`src/rtl/clk_div_pkg.sv`:
```
`default_nettype none
// ============================================================================
// Module   : clk_div_pkg
// Purpose  : Shared divide type, minimum ratio and ratio clamp for clk_div_multi.
// Revision : 1.0 - initial release
// ============================================================================
package clk_div_pkg;

  localparam int          c_DIV_W_DEF = 8;
  localparam int unsigned c_MIN_DIV   = 2;

  typedef logic [c_DIV_W_DEF-1:0] div_t;

  // Ratios below 2 cannot form a high and a low phase, so they are raised to 2.
  function automatic int unsigned clamp_div(input int unsigned v);
    return (v < c_MIN_DIV) ? c_MIN_DIV : v;
  endfunction

endpackage
`default_nettype wire

```
`src/rtl/clk_div_chan.sv`:
```
`default_nettype none
// ============================================================================
// Module   : clk_div_chan
// Purpose  : One divider channel: counter, active/pending ratio, registered outputs.
// Revision : 1.0 - initial release
// ============================================================================
module clk_div_chan #(
  parameter int DIV_W       = 8,
  parameter int DEFAULT_DIV = 4
) (
  input  logic             clkIn,
  input  logic             reset_n,
  input  logic             en,
  input  logic             sync,
  input  logic             wr,
  input  logic [DIV_W-1:0] wr_val,
  output logic             clk_out,
  output logic             tick,
  output logic             pending
);

  localparam logic [DIV_W-1:0] c_DEF = DIV_W'(DEFAULT_DIV);

  logic             r_run;
  logic [DIV_W-1:0] r_cnt;
  logic [DIV_W-1:0] r_div;
  logic [DIV_W-1:0] r_pdiv;
  logic             r_pend;
  logic             r_clk;
  logic             r_tick;

  logic             w_wrap;
  logic             w_restart;
  logic [DIV_W-1:0] w_cnt_inc;
  logic [DIV_W:0]   w_twice;
  logic [DIV_W-1:0] w_next_div;

  assign w_wrap     = (r_cnt == r_div - DIV_W'(1));
  assign w_restart  = !r_run || sync || w_wrap;
  assign w_cnt_inc  = r_cnt + DIV_W'(1);
  // c < ceil(D/2) is the same test as 2c < D, which avoids the rounding term.
  assign w_twice    = {w_cnt_inc, 1'b0};
  assign w_next_div = wr ? wr_val : (r_pend ? r_pdiv : r_div);

  always_ff @(posedge clkIn) begin
    if (!reset_n) begin
      r_run  <= 1'b0;
      r_cnt  <= '0;
      r_div  <= c_DEF;
      r_pdiv <= c_DEF;
      r_pend <= 1'b0;
      r_clk  <= 1'b0;
      r_tick <= 1'b0;
    end else if (!en) begin
      // Idle has no period boundary, so any new or waiting ratio lands now.
      r_run  <= 1'b0;
      r_cnt  <= '0;
      r_clk  <= 1'b0;
      r_tick <= 1'b0;
      r_div  <= w_next_div;
      r_pend <= 1'b0;
    end else if (w_restart) begin
      r_run  <= 1'b1;
      r_cnt  <= '0;
      r_clk  <= 1'b1;
      r_tick <= 1'b1;
      r_div  <= w_next_div;
      r_pend <= 1'b0;
    end else begin
      r_cnt  <= w_cnt_inc;
      r_clk  <= (w_twice < {1'b0, r_div});
      r_tick <= 1'b0;
      if (wr) begin
        r_pdiv <= wr_val;
        r_pend <= 1'b1;
      end
    end
  end

  assign clk_out = r_clk;
  assign tick    = r_tick;
  assign pending = r_pend;

endmodule
`default_nettype wire

```
`src/rtl/clk_div_multi.sv`:
```
`default_nettype none
// ============================================================================
// Module   : clk_div_multi
// Purpose  : NUM_OUT runtime-programmable clock dividers with tick strobes and sync.
// Revision : 1.0 - initial release
// ============================================================================
module clk_div_multi
  import clk_div_pkg::*;
#(
  parameter  int NUM_OUT     = 4,
  parameter  int DIV_W       = 8,
  parameter  int DEFAULT_DIV = 4,
  localparam int SEL_W       = (NUM_OUT > 1) ? $clog2(NUM_OUT) : 1
) (
  input  logic               clkIn,
  input  logic               reset_n,
  input  logic [NUM_OUT-1:0] en,
  input  logic               sync,
  input  logic               div_wr,
  input  logic [SEL_W-1:0]   div_sel,
  input  logic [DIV_W-1:0]   div_val,
  output logic [NUM_OUT-1:0] clkOut,
  output logic [NUM_OUT-1:0] tick,
  output logic [NUM_OUT-1:0] pending
);

  logic [DIV_W-1:0] w_val_clamped;

  assign w_val_clamped = DIV_W'(clamp_div(32'(div_val)));

  // An out-of-range div_sel matches no index, so the write is dropped.
  for (genvar i = 0; i < NUM_OUT; i++) begin : g_chan
    logic w_wr;

    assign w_wr = div_wr && (div_sel == SEL_W'(i));

    clk_div_chan #(
      .DIV_W       (DIV_W),
      .DEFAULT_DIV (DEFAULT_DIV)
    ) u_chan (
      .clkIn   (clkIn),
      .reset_n (reset_n),
      .en      (en[i]),
      .sync    (sync),
      .wr      (w_wr),
      .wr_val  (w_val_clamped),
      .clk_out (clkOut[i]),
      .tick    (tick[i]),
      .pending (pending[i])
    );
  end

endmodule
`default_nettype wire
```
`config.mk`:
```
export PLATFORM = asap7
export DESIGN_NAME = clk_div_multi
export DESIGN_NICKNAME = d
export VERILOG_FILES = /design/src/rtl/clk_div_pkg.sv /design/src/rtl/clk_div_chan.sv /design/src/rtl/clk_div_multi.sv
export SDC_FILE = /design/constraint.sdc
export NUM_CORES = 1
export LEC_CHECK = 0
export BUFFER_PORTS_ARGS = -buffer_cell BUFx2_ASAP7_75t_R
export CAP_MARGIN = 20
export CORE_MARGIN = 0.5
export CORE_UTILIZATION = 48
export CORNER = BC
export DETAILED_ROUTE_END_ITERATION = 8
export GPL_ROUTABILITY_DRIVEN = 0
export PLACE_DENSITY = 0.75
export RECOVER_POWER = 25
export SLEW_MARGIN = 0
export SYNTH_ARGS = -nofsm -noshare
export SYNTH_HDL_FRONTEND = slang
export SYNTH_HIERARCHICAL = 1
export SYNTH_MINIMUM_KEEP_SIZE = 0
export SYNTH_SLANG_ARGS = --single-unit
```
`constraint.sdc`:
```
# times in ps, capacitances in fF
create_clock -name clkIn -period 380 [get_ports clkIn]
set_input_delay 57 -clock clkIn [delete_from_list [all_inputs] [get_ports clkIn]]
set_output_delay 57 -clock clkIn [all_outputs]
set_load 1 [all_outputs]
```
==> impl_metrics.sql, run 1 <==
INSERT INTO impl_metrics (metric_group, metric, value, unit) VALUES
('run_status', 'outcome', 'finished clean', ''),
('final_layout', 'final_core_util', '50.1', '%'),
('sta', 'final-max-slew-violation-count', '0', ''),
('worst_setup_path', 'setup.worst_path.end_class', 'register', ''),
('yosys', 'yosys.area_share.xor_xnor', '10.8', '%'),
('worst_setup_path', 'reg2reg_from', 'g_chan[2].u_chan/r_div[1]', ''),
('worst_setup_path', 'setup_slack_reg_to_reg', '128', 'ps'),
('pwr', 'totalPowerFinal', '0.806', 'mW'),
('yosys', 'synth-compound-area-share', '21.1', '%'),
('yosys', 'synth_simple_gate_area_share', '27.5', '%'),
('yosys', 'mapped_nets', '769', ''),
('cts', 'cts_made_buffers', '9', ''),
('place', 'dpl.hpwl', '1090', 'um'),
('yosys', 'register_area_share_after_synthesis', '32.3', '%'),
('place', 'numPortBuffers', '29', ''),
('pwr', 'leakage_dissipation', '73.5', 'nW'),
('final_layout', 'layout.nets', '770', ''),
('cts', 'cts-resized-gates', '0', ''),
('yosys', 'synth_comb_area_leader', 'simple AND/OR/NAND/NOR gates', ''),
('grt', 'first_pass_grt_wire_length', '2590', 'um'),
('run', 'cap_viol_max_count', '0', ''),
('sta', 'finalCritPeriodShare', '66.3', '%'),
('route', 'antenna_violating_nets_post_route', '0', ''),
('worst_setup_path', 'path_max_fanout', '20', ''),
('yosys', 'yosysTopAreaCell', 'DFFHQNx1', ''),
('route', 'wl_per_cell', '1.82', 'um'),
('yosys', 'postSynth.asyncResetShare', '0', '%'),
('route', 'avgViaCountPerCell', '7.24', ''),
('die', 'start_util', '48.8', '%'),
('cts', 'worstSkewPairLatency', '52', 'ps'),
('worst_setup_path', 'timing.critical_path.from_type', 'register', ''),
('grt', 'global_route.usage.total', '8.04', '%'),
('sta', 'timing.hold.ws', '22.8', 'ps'),
('final_layout', 'antenna_cells', '0', ''),
('cts', 'worst_setup_hold_path_clk_slew', '26', 'ps'),
('final_layout', 'area_growth_syn_to_layout', '2.68', '%'),
('worst_setup_path', 'timing.critical_path.required', '430', 'ps'),
('yosys', 'post-synth-top-area-fraction', '32.3', '%'),
('cts', 'cts_post_setup_buffers_inserted', '0', ''),
('hold_path', 'worst_hold_path_type', 'input port to register', ''),
('worst_setup_path', 'r2r_end', 'g_chan[2].u_chan/r_pdiv[4]', ''),
('die', 'floorplan.die_area', '241', 'um^2'),
('pwr', 'vdd_ir_drop_max', '0.00222', 'V'),
('cts', 'cts_hold_buf', '0', ''),
('sta', 'max_slew.worst_pin.slew', '243', 'ps'),
('sta', 'finalWorstPathRequiredPeriod', '252', 'ps'),
('route', 'drt_pre_antenna_iters', '4', ''),
('yosys', 'synthCells', '751', ''),
('die', 'core_region_area', '207', 'um^2'),
('yosys', 'post_synth_fa_ha_maj_area_fraction', '1.04', '%'),
('grt', 'first_global_vias', '5675', ''),
('worst_setup_path', 'critPathKind', 'register to register', ''),
('route', 'wire_length_after_detailed_routing', '1570', 'um'),
('cts', 'clock-root-buffer', 'BUFx4', ''),
('cts', 'cts_max_path_buffers', '2', ''),
('grt', 'largest_net_degree_at_the_start_of_global_routing', '93', ''),
('final_layout', 'fillerInstances', '1041', ''),
('sta', 'finalSetupViolations', '0', ''),
('worst_setup_path', 'critical_path_arrival', '301', 'ps'),
('worst_setup_path', 'timing.critical_path.from', 'g_chan[2].u_chan/r_div[1]', ''),
('route', 'drtIter0Drc', '231', ''),
('worst_setup_path', 'worst-r2r-cell-count', '6', ''),
('place', 'placed_cells', '847', ''),
('die', 'die-height', '15.5', 'um'),
('cts', 'tritoncts', 'done', ''),
('sta', 'clock-skew-final', '4.22', 'ps'),
('route', 'dr_total_vias', '6251', ''),
('sta', 'final.setup.tns', '0', 'ps'),
('route', 'drc', '0', ''),
('final_layout', 'finish.cell_count_without_fillers', '863', ''),
('sta', 'final-hold-violation-count', '0', '');
==> worst min path at each step <==
| stage | start | endpoint | cells past startpoint |
|---|---|---|---|
| 2_1_floorplan | g_chan[0].u_chan/r_pdiv[2] | g_chan[0].u_chan/r_pdiv[2] | 2 |
| 3_3_place_gp | g_chan[1].u_chan/r_pdiv[2] | g_chan[1].u_chan/r_pdiv[2] | 2 |
| 3_5_place_dp | g_chan[3].u_chan/r_pdiv[2] | g_chan[3].u_chan/r_pdiv[2] | 2 |
| 4_1_cts | en[0] | g_chan[0].u_chan/clk_out | 2 |
| 5_1_grt | en[0] | g_chan[0].u_chan/clk_out | 2 |
| 6_report | en[2] | g_chan[2].u_chan/clk_out | 2 |
==> worst max-delay path, stage by stage, from the launching register on <==
cell and delay (ps):
DFFHQNx1 61, AND5x1 39, XNOR2x1 19, AND3x1 20, OA221x2 39, NOR2x1 35
OA211x2 32
==> cell usage after synthesis (20+ instances only) <==
master      n
AO21x2     28
XNOR2x2    20
DFFHQNx1  112
XOR2x2     44
INVx1      79
NOR2x1     28
OA211x2    92
OR2x2      24
AND2x2     28
BUFx2      24
OR3x1      49
AND2x4     36
NAND2x1    40
==> registers in the layout, indices dropped and copies added (netlist names) <==
name and count:
g_chan.u_chan/r_div 32, g_chan.u_chan/clk_out 4, g_chan.u_chan/r_run 4, g_chan.u_chan/r_pdiv 32, g_chan.u_chan/tick 4, g_chan.u_chan/r_cnt 32
g_chan.u_chan/pending 4
==> power by group <==
part           internal (mW)  leakage, nW  switching (mW)
clock network          0.124         1.73           0.159
registers              0.448         18.1         0.00512
logic                 0.0308         53.7          0.0386
==> cells in the final DEF, fill, tap and decap left out, drive strengths merged, types with 4 or more instances in the layout <==
cell type and instances:
AND5 4, AND4 8, BUF 43, OAI21 9, AND2 64, OR2 24, NOR3 4, NAND2 44
AO21 40, OR4 9, XOR2 44, OR5 4, AO32 4, OA221 4, XNOR2 24, OA211 92
AOI21 12, DFFHQN 112, NOR2 32, INV 81, MAJ 8, NAND3 4, OA21 5, AND3 16
OR3 49, AO22 8, OA22 4, OA222 4
==> metal layers <==
layer / track usage (%) / wire length [um] / vias to the layer above
M1: - / - / 2581
M3: 15.3 / 757 / 186
M4: 1.92 / 97 / 22
M6: 0 / 0 / 0
M2: 19.8 / 685 / 3462
M7: 0 / 0 / -
M5: 2.31 / 29 / 0
==> cell families (layout without fill, tap and decap cells) <==
| logic type | after synthesis | in the layout |
|---|---|---|
| simple gates | 262 | 262 |
| fa+ha+maj | 8 | 8 |
| compound gates | 182 | 182 |
| buf+inv | 119 | 125 |
| xor+xnor | 68 | 68 |
| flops | 112 | 112 |
==> per-stage QoR <==
stage / area (um^2) / setup WS (ps)
6_report: 104 / 128
5_1_grt: 104 / 123
4_1_cts: 105 / 140
3_5_place_dp: 103 / 120
3_3_place_gp: 103 / 122
2_1_floorplan: 101 / 164
==> layout make-up <==
type                       count  area, um^2  area share [%]
clock buffer                  13        1.74            1.67
sequential                   112        32.7            31.4
timing repair buffer          30        2.19            2.11
tap                          106        3.09            2.98
inverter                      79        3.46            3.33
multi-input combinational    520        60.2            58.0
clock inverter                 3       0.539           0.519
(Power assumes the default switching activity.)
==> inputs of run 2 (changes only) <==
--- a/config.mk
+++ b/config.mk
@@ -5,6 +5,7 @@
 export SDC_FILE = /design/constraint.sdc
 export NUM_CORES = 1
 export LEC_CHECK = 0
+export ABC_AREA = 1
 export BUFFER_PORTS_ARGS = -buffer_cell BUFx2_ASAP7_75t_R
 export CAP_MARGIN = 20
 export CORE_MARGIN = 0.5
@@ -12,7 +13,7 @@
 export CORNER = BC
 export DETAILED_ROUTE_END_ITERATION = 8
 export GPL_ROUTABILITY_DRIVEN = 0
-export PLACE_DENSITY = 0.75
+export PLACE_DENSITY = 0.77
 export RECOVER_POWER = 25
 export SLEW_MARGIN = 0
 export SYNTH_ARGS = -nofsm -noshare
==> constraint.sdc (replaced) <==
# times in ps, capacitances in fF
create_clock -name clkIn -period 230 [get_ports clkIn]
set_input_delay 34.5 -clock clkIn [delete_from_list [all_inputs] [get_ports clkIn]]
set_output_delay 34.5 -clock clkIn [all_outputs]
set_load 1 [all_outputs]
==> impl_metrics.sql, run 2 <==
INSERT INTO impl_metrics (metric_group, metric, value, unit) VALUES
('final_layout', 'layout.nets', '1030', ''),
('route', 'antenna_violating_nets_post_route', '0', ''),
('grt', 'first_pass_grt_wire_length', '2960', 'um'),
('sta', 'finalSetupViolations', '34', ''),
('worst_setup_path', 'critical_path_arrival', '277', 'ps'),
('final_layout', 'final_core_util', '56.0', '%'),
('pwr', 'leakage_dissipation', '84.2', 'nW'),
('worst_setup_path', 'critPathKind', 'register to register', ''),
('worst_setup_path', 'path_max_fanout', '9', ''),
('yosys', 'postSynth.asyncResetShare', '0', '%'),
('yosys', 'synthCells', '894', ''),
('cts', 'clkSinkCount', '112', ''),
('cts', 'tritoncts', 'done', ''),
('route', 'dr_total_vias', '7221', ''),
('run_status', 'violations_in_the_final_reports', 'setup timing', ''),
('yosys', 'synth.top_cells.by_count', '157 x NOR2x1, 143 x INVx1, 112 x DFFHQNx1', ''),
('yosys', 'synth_area_leaders', 'DFFHQNx1 30%, NOR2x1 13%, OAI21x1 9.0%, XOR2x2 7.7%, AOI21x1 6.5%', ''),
('die', 'num_io_pins', '30', ''),
('grt', 'global_route.usage.total', '8.59', '%'),
('yosys', 'synth_warnings', '36', ''),
('pwr', 'vdd_ir_drop_max', '0.00400', 'V'),
('sta', 'max-slew-margin-rel', '72.3', '%'),
('die', 'core_region_area', '223', 'um^2'),
('worst_setup_path', 'setup.worst_path.end_class', 'register', ''),
('hold_path', 'worst_hold_path_type', 'input port to register', ''),
('worst_setup_path', 'worst-r2r-cell-count', '12', ''),
('sta', 'rsz0062_at_grt', 'yes', ''),
('die', 'die_w', '16.1', 'um'),
('final_layout', 'area_growth_syn_to_layout', '14.7', '%'),
('die', 'start_util', '48.9', '%'),
('yosys', 'post_synth_num_cell_types', '28', ''),
('sta', 'final-max-slew-violation-count', '0', ''),
('cts', 'cts_htree_levels', '3', ''),
('yosys', 'synth_comb_area_leader', 'simple AND/OR/NAND/NOR gates', ''),
('final_layout', 'layout_commonest_cell', 'NOR2x1', ''),
('place', 'dpl.hpwl', '1360', 'um'),
('yosys', 'synth_flop_cell', 'DFFHQNx1', ''),
('grt', 'first_global_vias', '6832', ''),
('die', 'placement_row_count', '55', ''),
('yosys', 'synth-compound-area-share', '21.7', '%'),
('final_layout', 'final_design_area_no_fill', '125', 'um^2'),
('route', 'avgViaCountPerCell', '6.41', ''),
('sta', 'worst_slack', '-6.48', 'ps'),
('cts', 'cts_max_path_buffers', '2', ''),
('cts', 'clock-root-buffer', 'BUFx4', ''),
('cts', 'worst_setup_hold_path_clk_slew', '24', 'ps'),
('sta', 'finalWorstPathRequiredPeriod', '236', 'ps'),
('place', 'placed_area', '121', 'um^2'),
('worst_setup_path', 'timing.critical_path.from_type', 'register', ''),
('grt', 'overflow', '0', ''),
('place', 'numPortBuffers', '29', ''),
('sta', 'max_slew.worst_pin.slew', '88.7', 'ps'),
('worst_setup_path', 'timing.critical_path.required', '271', 'ps'),
('grt', 'largest_net_degree_at_the_start_of_global_routing', '18', ''),
('yosys', 'yosysMostFrequentCell', 'NOR2x1', ''),
('final_layout', 'final_cell_mix', '145 x NOR2x1, 140 x INVx1, 107 x DFFHQNx1, 84 x OAI21x1, 84 x BUFx3', ''),
('sta', 'clock-skew-final', '4.02', 'ps'),
('final_layout', 'largestRegisters', 'g_chan.u_chan/r_cnt (32), g_chan.u_chan/r_div (32), g_chan.u_chan/r_pdiv (32)', ''),
('sta', 'finalCritPeriodShare', '103', '%'),
('die', 'die-height', '16.1', 'um'),
('cts', 'worstSkewPairLatency', '51', 'ps'),
('yosys', 'post_synth_instance_area', '109', 'um^2'),
('yosys', 'yosys.area_share.xor_xnor', '10.1', '%'),
('run_status', 'outcome', 'complete, but fails checks', ''),
('run', 'cap_viol_max_count', '0', ''),
('yosys', 'post_synth_fa_ha_maj_area_fraction', '0.482', '%'),
('route', 'drt_pre_antenna_iters', '2', ''),
('die', 'floorplan.die_area', '258', 'um^2'),
('final_layout', 'layout-drive-gt1-share', '27.3', '%'),
('yosys', 'synth.ff_latch_count', '112', ''),
('pwr', 'pwr_density_cell', '12500', 'nW/um^2'),
('final_layout', 'antenna_cells', '0', ''),
('sta', 'final-hold-violation-count', '0', ''),
('route', 'drtIter0Drc', '138', ''),
('yosys', 'yosysTopAreaCell', 'DFFHQNx1', ''),
('route', 'drc', '0', ''),
('yosys', 'mapped_nets', '912', ''),
('yosys', 'syn_area_per_cell', '0.122', 'um^2'),
('cts', 'cts_made_buffers', '9', ''),
('yosys', 'register_area_share_after_synthesis', '30.0', '%'),
('hold_path', 'worstHoldPathCells', '2', ''),
('route', 'wire_length_after_detailed_routing', '1750', 'um'),
('yosys', 'post-synth-top-area-fraction', '30.0', '%'),
('yosys', 'synth_simple_gate_area_share', '29.8', '%'),
('sta', 'clock.fmax', '4230', 'MHz'),
('route', 'wl_per_cell', '1.55', 'um'),
('pwr', 'totalPowerFinal', '1.56', 'mW');
-- run 2: cell count changes after synthesis, moves of 20 or more --
| cell | previous run | this run |
|---|---|---|
| NOR2x1 | 28 | 157 |
| OA211x2 | 92 | 0 |
| OAI21x1 | 9 | 84 |
| INVx1 | 79 | 143 |
| AOI21x1 | 12 | 61 |
| OR3x1 | 49 | 0 |
| NAND2x1 | 40 | 80 |
| AND2x4 | 36 | 1 |
| AO21x1 | 12 | 44 |
| AO21x2 | 28 | 0 |
| NAND3x1 | 4 | 28 |
| OR2x2 | 24 | 4 |
-- run 2: where the power goes --
part           internal [mW]  switching [mW]
clock network          0.188           0.257
registers              0.751          0.0134
logic                  0.148           0.199
-- run 2: path summary, 6_finish.rpt --
| path | start | endpoint | slack (ps) |
|---|---|---|---|
| worst max-delay path | g_chan[3].u_chan/r_div[1] | g_chan[3].u_chan/r_pdiv[2] | -6 |
| worst min register to register | g_chan[3].u_chan/r_pdiv[2] | g_chan[3].u_chan/r_pdiv[2] | 44 |
| worst min-delay path | en[0] | g_chan[0].u_chan/r_run | 11 |
| worst max register to register | g_chan[3].u_chan/r_div[1] | g_chan[3].u_chan/r_pdiv[2] | -6 |
-- run 2: critical path, cell delays in order (launching register included) --
cell and delay [ps]:
DFFHQNx2 49, NAND2x2 19, INVx1 9, NAND2x1 11, NAND2x1 11, BUFx3 15, XOR2x2 19, AOI21x1 10
NAND2x1 8, OAI21x1 14, NOR2x2 25, AO21x1 25, NAND2x1 8
-- run 2: cell type report --
class                   count  area, um^2
inverters                 147        6.77
repair buffers            124        11.1
clock buffers              14        1.69
well taps                 110        3.21
flip-flops and latches    112        32.7
clock inverters             2       0.233
fillers                  1126        98.0
multi-input cells         618        69.2
-- run 2: logic make-up after synthesis --
family | after synthesis
compound gates | 210
simple gates | 333
buf+inv | 167
fa+ha+maj | 4
xor+xnor | 68
flops | 112
-- run 2: repair_timing --
item | CTS | global route
setup buffers | 7 | 2
gates cloned | 3 | 0
hold buffers | 0 | 0
hold endpoints to repair | 0 | 0
gates resized for setup | 7 | 19
endpoints found under the setup margin | 41 | 85
pin swaps | 24 | 55
-- run 2: per-layer routing --
metal  wire length [um]  global-route usage [%]
M7                    0                       0
M6                    0                       0
M5                   31                    2.16
M4                  116                    1.28
M3                  854                    17.0
M2                  744                    21.3
-- run 2: stage by stage --
| step | instances | setup TNS, ps | setup slack [ps] | hold WS [ps] |
|---|---|---|---|---|
| 2_1_floorplan | 894 | -927 | -26.5 | 41.6 |
| 3_5_place_dp | 1100 | -272 | -10.3 | 42.8 |
| 4_1_cts | 1126 | -116 | -4.89 | 8.06 |
| 3_3_place_gp | 1100 | -172 | -7.66 | 42.7 |
| 5_1_grt | 1127 | -545 | -11.1 | 9.20 |
| 6_report | 1127 | -99.6 | -6.48 | 11.0 |
==> inputs of run 3 (changes only) <==
--- a/config.mk
+++ b/config.mk
@@ -5,7 +5,6 @@
 export SDC_FILE = /design/constraint.sdc
 export NUM_CORES = 1
 export LEC_CHECK = 0
-export ABC_AREA = 1
 export BUFFER_PORTS_ARGS = -buffer_cell BUFx2_ASAP7_75t_R
 export CAP_MARGIN = 20
 export CORE_MARGIN = 0.5
@@ -18,6 +17,4 @@
 export SLEW_MARGIN = 0
 export SYNTH_ARGS = -nofsm -noshare
 export SYNTH_HDL_FRONTEND = slang
-export SYNTH_HIERARCHICAL = 1
-export SYNTH_MINIMUM_KEEP_SIZE = 0
 export SYNTH_SLANG_ARGS = --single-unit
==> impl_metrics.sql, run 3 <==
INSERT INTO impl_metrics (metric_group, metric, value, unit) VALUES
('yosys', 'register_area_share_after_synthesis', '32.1', '%'),
('worst_setup_path', 'timing.critical_path.required', '276', 'ps'),
('final_layout', 'layout_commonest_cell', 'DFFHQNx1', ''),
('die', 'die-height', '15.6', 'um'),
('worst_setup_path', 'timing.critical_path.from_type', 'register', ''),
('yosys', 'mapped_nets', '824', ''),
('yosys', 'post_synth_num_cell_types', '41', ''),
('final_layout', 'final_cell_mix', '106 x DFFHQNx1, 87 x BUFx3, 83 x INVx1, 59 x OA211x2, 48 x AO21x1', ''),
('grt', 'largest_net_degree_at_the_start_of_global_routing', '28', ''),
('run', 'cap_viol_max_count', '0', ''),
('sta', 'max-slew-margin-rel', '74.9', '%'),
('die', 'num_io_pins', '30', ''),
('route', 'avgViaCountPerCell', '7.12', ''),
('route', 'drc', '0', ''),
('yosys', 'synth.top_cells.by_count', '112 x DFFHQNx1, 83 x INVx1, 59 x OA211x2', ''),
('yosys', 'post_synth_instance_area', '102', 'um^2'),
('yosys', 'synth.ff_latch_count', '112', ''),
('die', 'core_region_area', '207', 'um^2'),
('pwr', 'leakage_dissipation', '82.5', 'nW'),
('pwr', 'totalPowerFinal', '1.43', 'mW'),
('route', 'dr_total_vias', '7057', ''),
('grt', 'first_pass_grt_wire_length', '2950', 'um'),
('run_status', 'outcome', 'complete, but fails checks', ''),
('final_layout', 'area_growth_syn_to_layout', '12.3', '%'),
('final_layout', 'largestRegisters', 'g_chan.u_chan.r_cnt (32), g_chan.u_chan.r_div (32), g_chan.u_chan.r_pdiv (32)', ''),
('cts', 'cts_made_buffers', '9', ''),
('final_layout', 'layout.nets', '898', ''),
('hold_path', 'worst_hold_path_type', 'input port to register', ''),
('die', 'die_w', '15.6', 'um'),
('final_layout', 'final_design_area_no_fill', '114', 'um^2'),
('grt', 'm2_usage', '22.8', '%'),
('yosys', 'syn_area_per_cell', '0.126', 'um^2'),
('cts', 'cts_htree_levels', '3', ''),
('sta', 'clock.fmax', '4220', 'MHz'),
('yosys', 'synth_area_leaders', 'DFFHQNx1 32%, OA211x2 6.8%, XOR2x2 5.5%, AO21x1 4.1%, AND2x2 4.0%', ''),
('sta', 'final-hold-violation-count', '0', ''),
('route', 'antenna_violating_nets_post_route', '0', ''),
('grt', 'grt-busiest-layer', 'M2', ''),
('die', 'placement_row_count', '53', ''),
('sta', 'finalSetupViolations', '25', ''),
('die', 'floorplan.die_area', '242', 'um^2'),
('grt', 'overflow', '0', ''),
('place', 'dpl.hpwl', '1300', 'um'),
('sta', 'rsz0062_at_grt', 'yes', ''),
('place', 'placed_area', '110', 'um^2'),
('grt', 'grt.m3_usage', '17.8', '%'),
('cts', 'tritoncts', 'done', ''),
('route', 'drtIter0Drc', '230', ''),
('sta', 'final-max-slew-violation-count', '0', ''),
('grt', 'm4_usage', '1.26', '%'),
('route', 'drt_pre_antenna_iters', '4', ''),
('pwr', 'pwr_density_cell', '12600', 'nW/um^2'),
('yosys', 'synth_warnings', '1', ''),
('yosys', 'yosysMostFrequentCell', 'DFFHQNx1', ''),
('place', 'numPortBuffers', '29', ''),
('worst_setup_path', 'critical_path_arrival', '283', 'ps'),
('final_layout', 'finish.cell_count_without_fillers', '991', ''),
('die', 'start_util', '49.1', '%'),
('cts', 'worstSkewPairLatency', '52', 'ps'),
('run_status', 'violations_in_the_final_reports', 'setup timing', ''),
('sta', 'finalWorstPathRequiredPeriod', '237', 'ps'),
('sta', 'finalCritPeriodShare', '103', '%'),
('sta', 'clock-skew-final', '4.74', 'ps'),
('place', 'placed_cells', '963', ''),
('final_layout', 'layout-drive-gt1-share', '43.4', '%'),
('worst_setup_path', 'path_max_fanout', '4', ''),
('cts', 'clkSinkCount', '112', ''),
('yosys', 'synthCells', '806', ''),
('yosys', 'yosysTopAreaCell', 'DFFHQNx1', ''),
('sta', 'worst_slack', '-7.14', 'ps'),
('final_layout', 'final_core_util', '55.2', '%'),
('final_layout', 'antenna_cells', '0', ''),
('pwr', 'vdd_ir_drop_max', '0.00428', 'V'),
('yosys', 'postSynth.asyncResetShare', '0', '%'),
('cts', 'worst_setup_hold_path_clk_slew', '26', 'ps'),
('worst_setup_path', 'critPathKind', 'register to register', ''),
('grt', 'first_global_vias', '6524', ''),
('yosys', 'post-synth-top-area-fraction', '32.1', '%'),
('cts', 'cts_max_path_buffers', '2', ''),
('cts', 'clock-root-buffer', 'BUFx4', ''),
('yosys', 'synth_flop_cell', 'DFFHQNx1', ''),
('route', 'wl_per_cell', '1.80', 'um'),
('route', 'wire_length_after_detailed_routing', '1790', 'um'),
('worst_setup_path', 'setup.worst_path.end_class', 'register', ''),
('grt', 'global_route.usage.total', '9.06', '%'),
('sta', 'max_slew.worst_pin.slew', '80.3', 'ps');
[run 3: report_power, final]
part           internal, mW  leakage [nW]  switching [mW]
combinational        0.0939          62.3           0.101
sequential            0.744          18.3         0.00842
clock                 0.210          1.86           0.277
total                  1.05          82.5           0.387
[run 3: final cells by class]
type	count	area, um^2
well taps	106	3.09
multi-input cells	544	61.1
inverters	83	3.63
flip-flops and latches	112	32.7
clock inverters	4	0.481
repair buffers	130	11.5
clock buffers	12	1.71
fillers	1076	92.9
[run 3: critical path: stages (launching register included)]
cell      delay (ps)
DFFHQNx2          50
AND5x2            31
XNOR2x2           24
OA211x2           26
OA211x2           35
BUFx6f            17
OAI21x1           15
BUFx3             20
AO21x1            13
[run 3: cell families after synthesis]
| family | Yosys count | share of synthesized area [%] |
|---|---|---|
| buffers and inverters | 151 | 8.80 |
| adders and majority gates | 7 | 0.903 |
| DFF | 112 | 32.1 |
| AOI/OAI and AO/OA | 197 | 22.1 |
| and+or+nand+nor | 277 | 26.2 |
| xor gates and xnor gates | 62 | 9.86 |
[run 3: through the flow]
step / TNS, ps / hold WS, ps / setup slack (ps)
finish: -82.8 / 5.69 / -7.14
global route: -258 / 4.20 / -13.6
CTS: -57.7 / 3.53 / -6.47
detailed placement: -368 / 41.6 / -14.9
global placement: -313 / 42.5 / -13.9
floorplan: -43.2 / 39.1 / -5.32
[run 3: metal layers]
layer / vias up / wire length [um]
M7: - / 0
M6: 0 / 0
M5: 0 / 32
M4: 34 / 114
M3: 265 / 876
M2: 3817 / 763
M1: 2941 / -
[run 3: repair_timing]
| action | CTS | global route |
|---|---|---|
| pin swaps | 17 | 9 |
| endpoints found under the hold margin | 2 | 0 |
| gates cloned | 0 | 2 |
| resized for setup | 4 | 7 |
| setup endpoints to repair | 33 | 49 |
| setup buffers | 7 | 1 |
| hold buffers | 2 | 0 |
[run 3: path summary, 6_finish.rpt]
check	startpoint	to	slack, ps	depth (start not counted)
worst max-delay path	g_chan[2].u_chan.r_div[4]	g_chan[2].u_chan.r_div[6]	-7	8
worst min-delay path	en[1]	g_chan[1].u_chan.r_run	6	3
worst max register to register	g_chan[2].u_chan.r_div[4]	g_chan[2].u_chan.r_div[6]	-7	8
worst min register to register	g_chan[0].u_chan.pending	g_chan[0].u_chan.pending	43	1
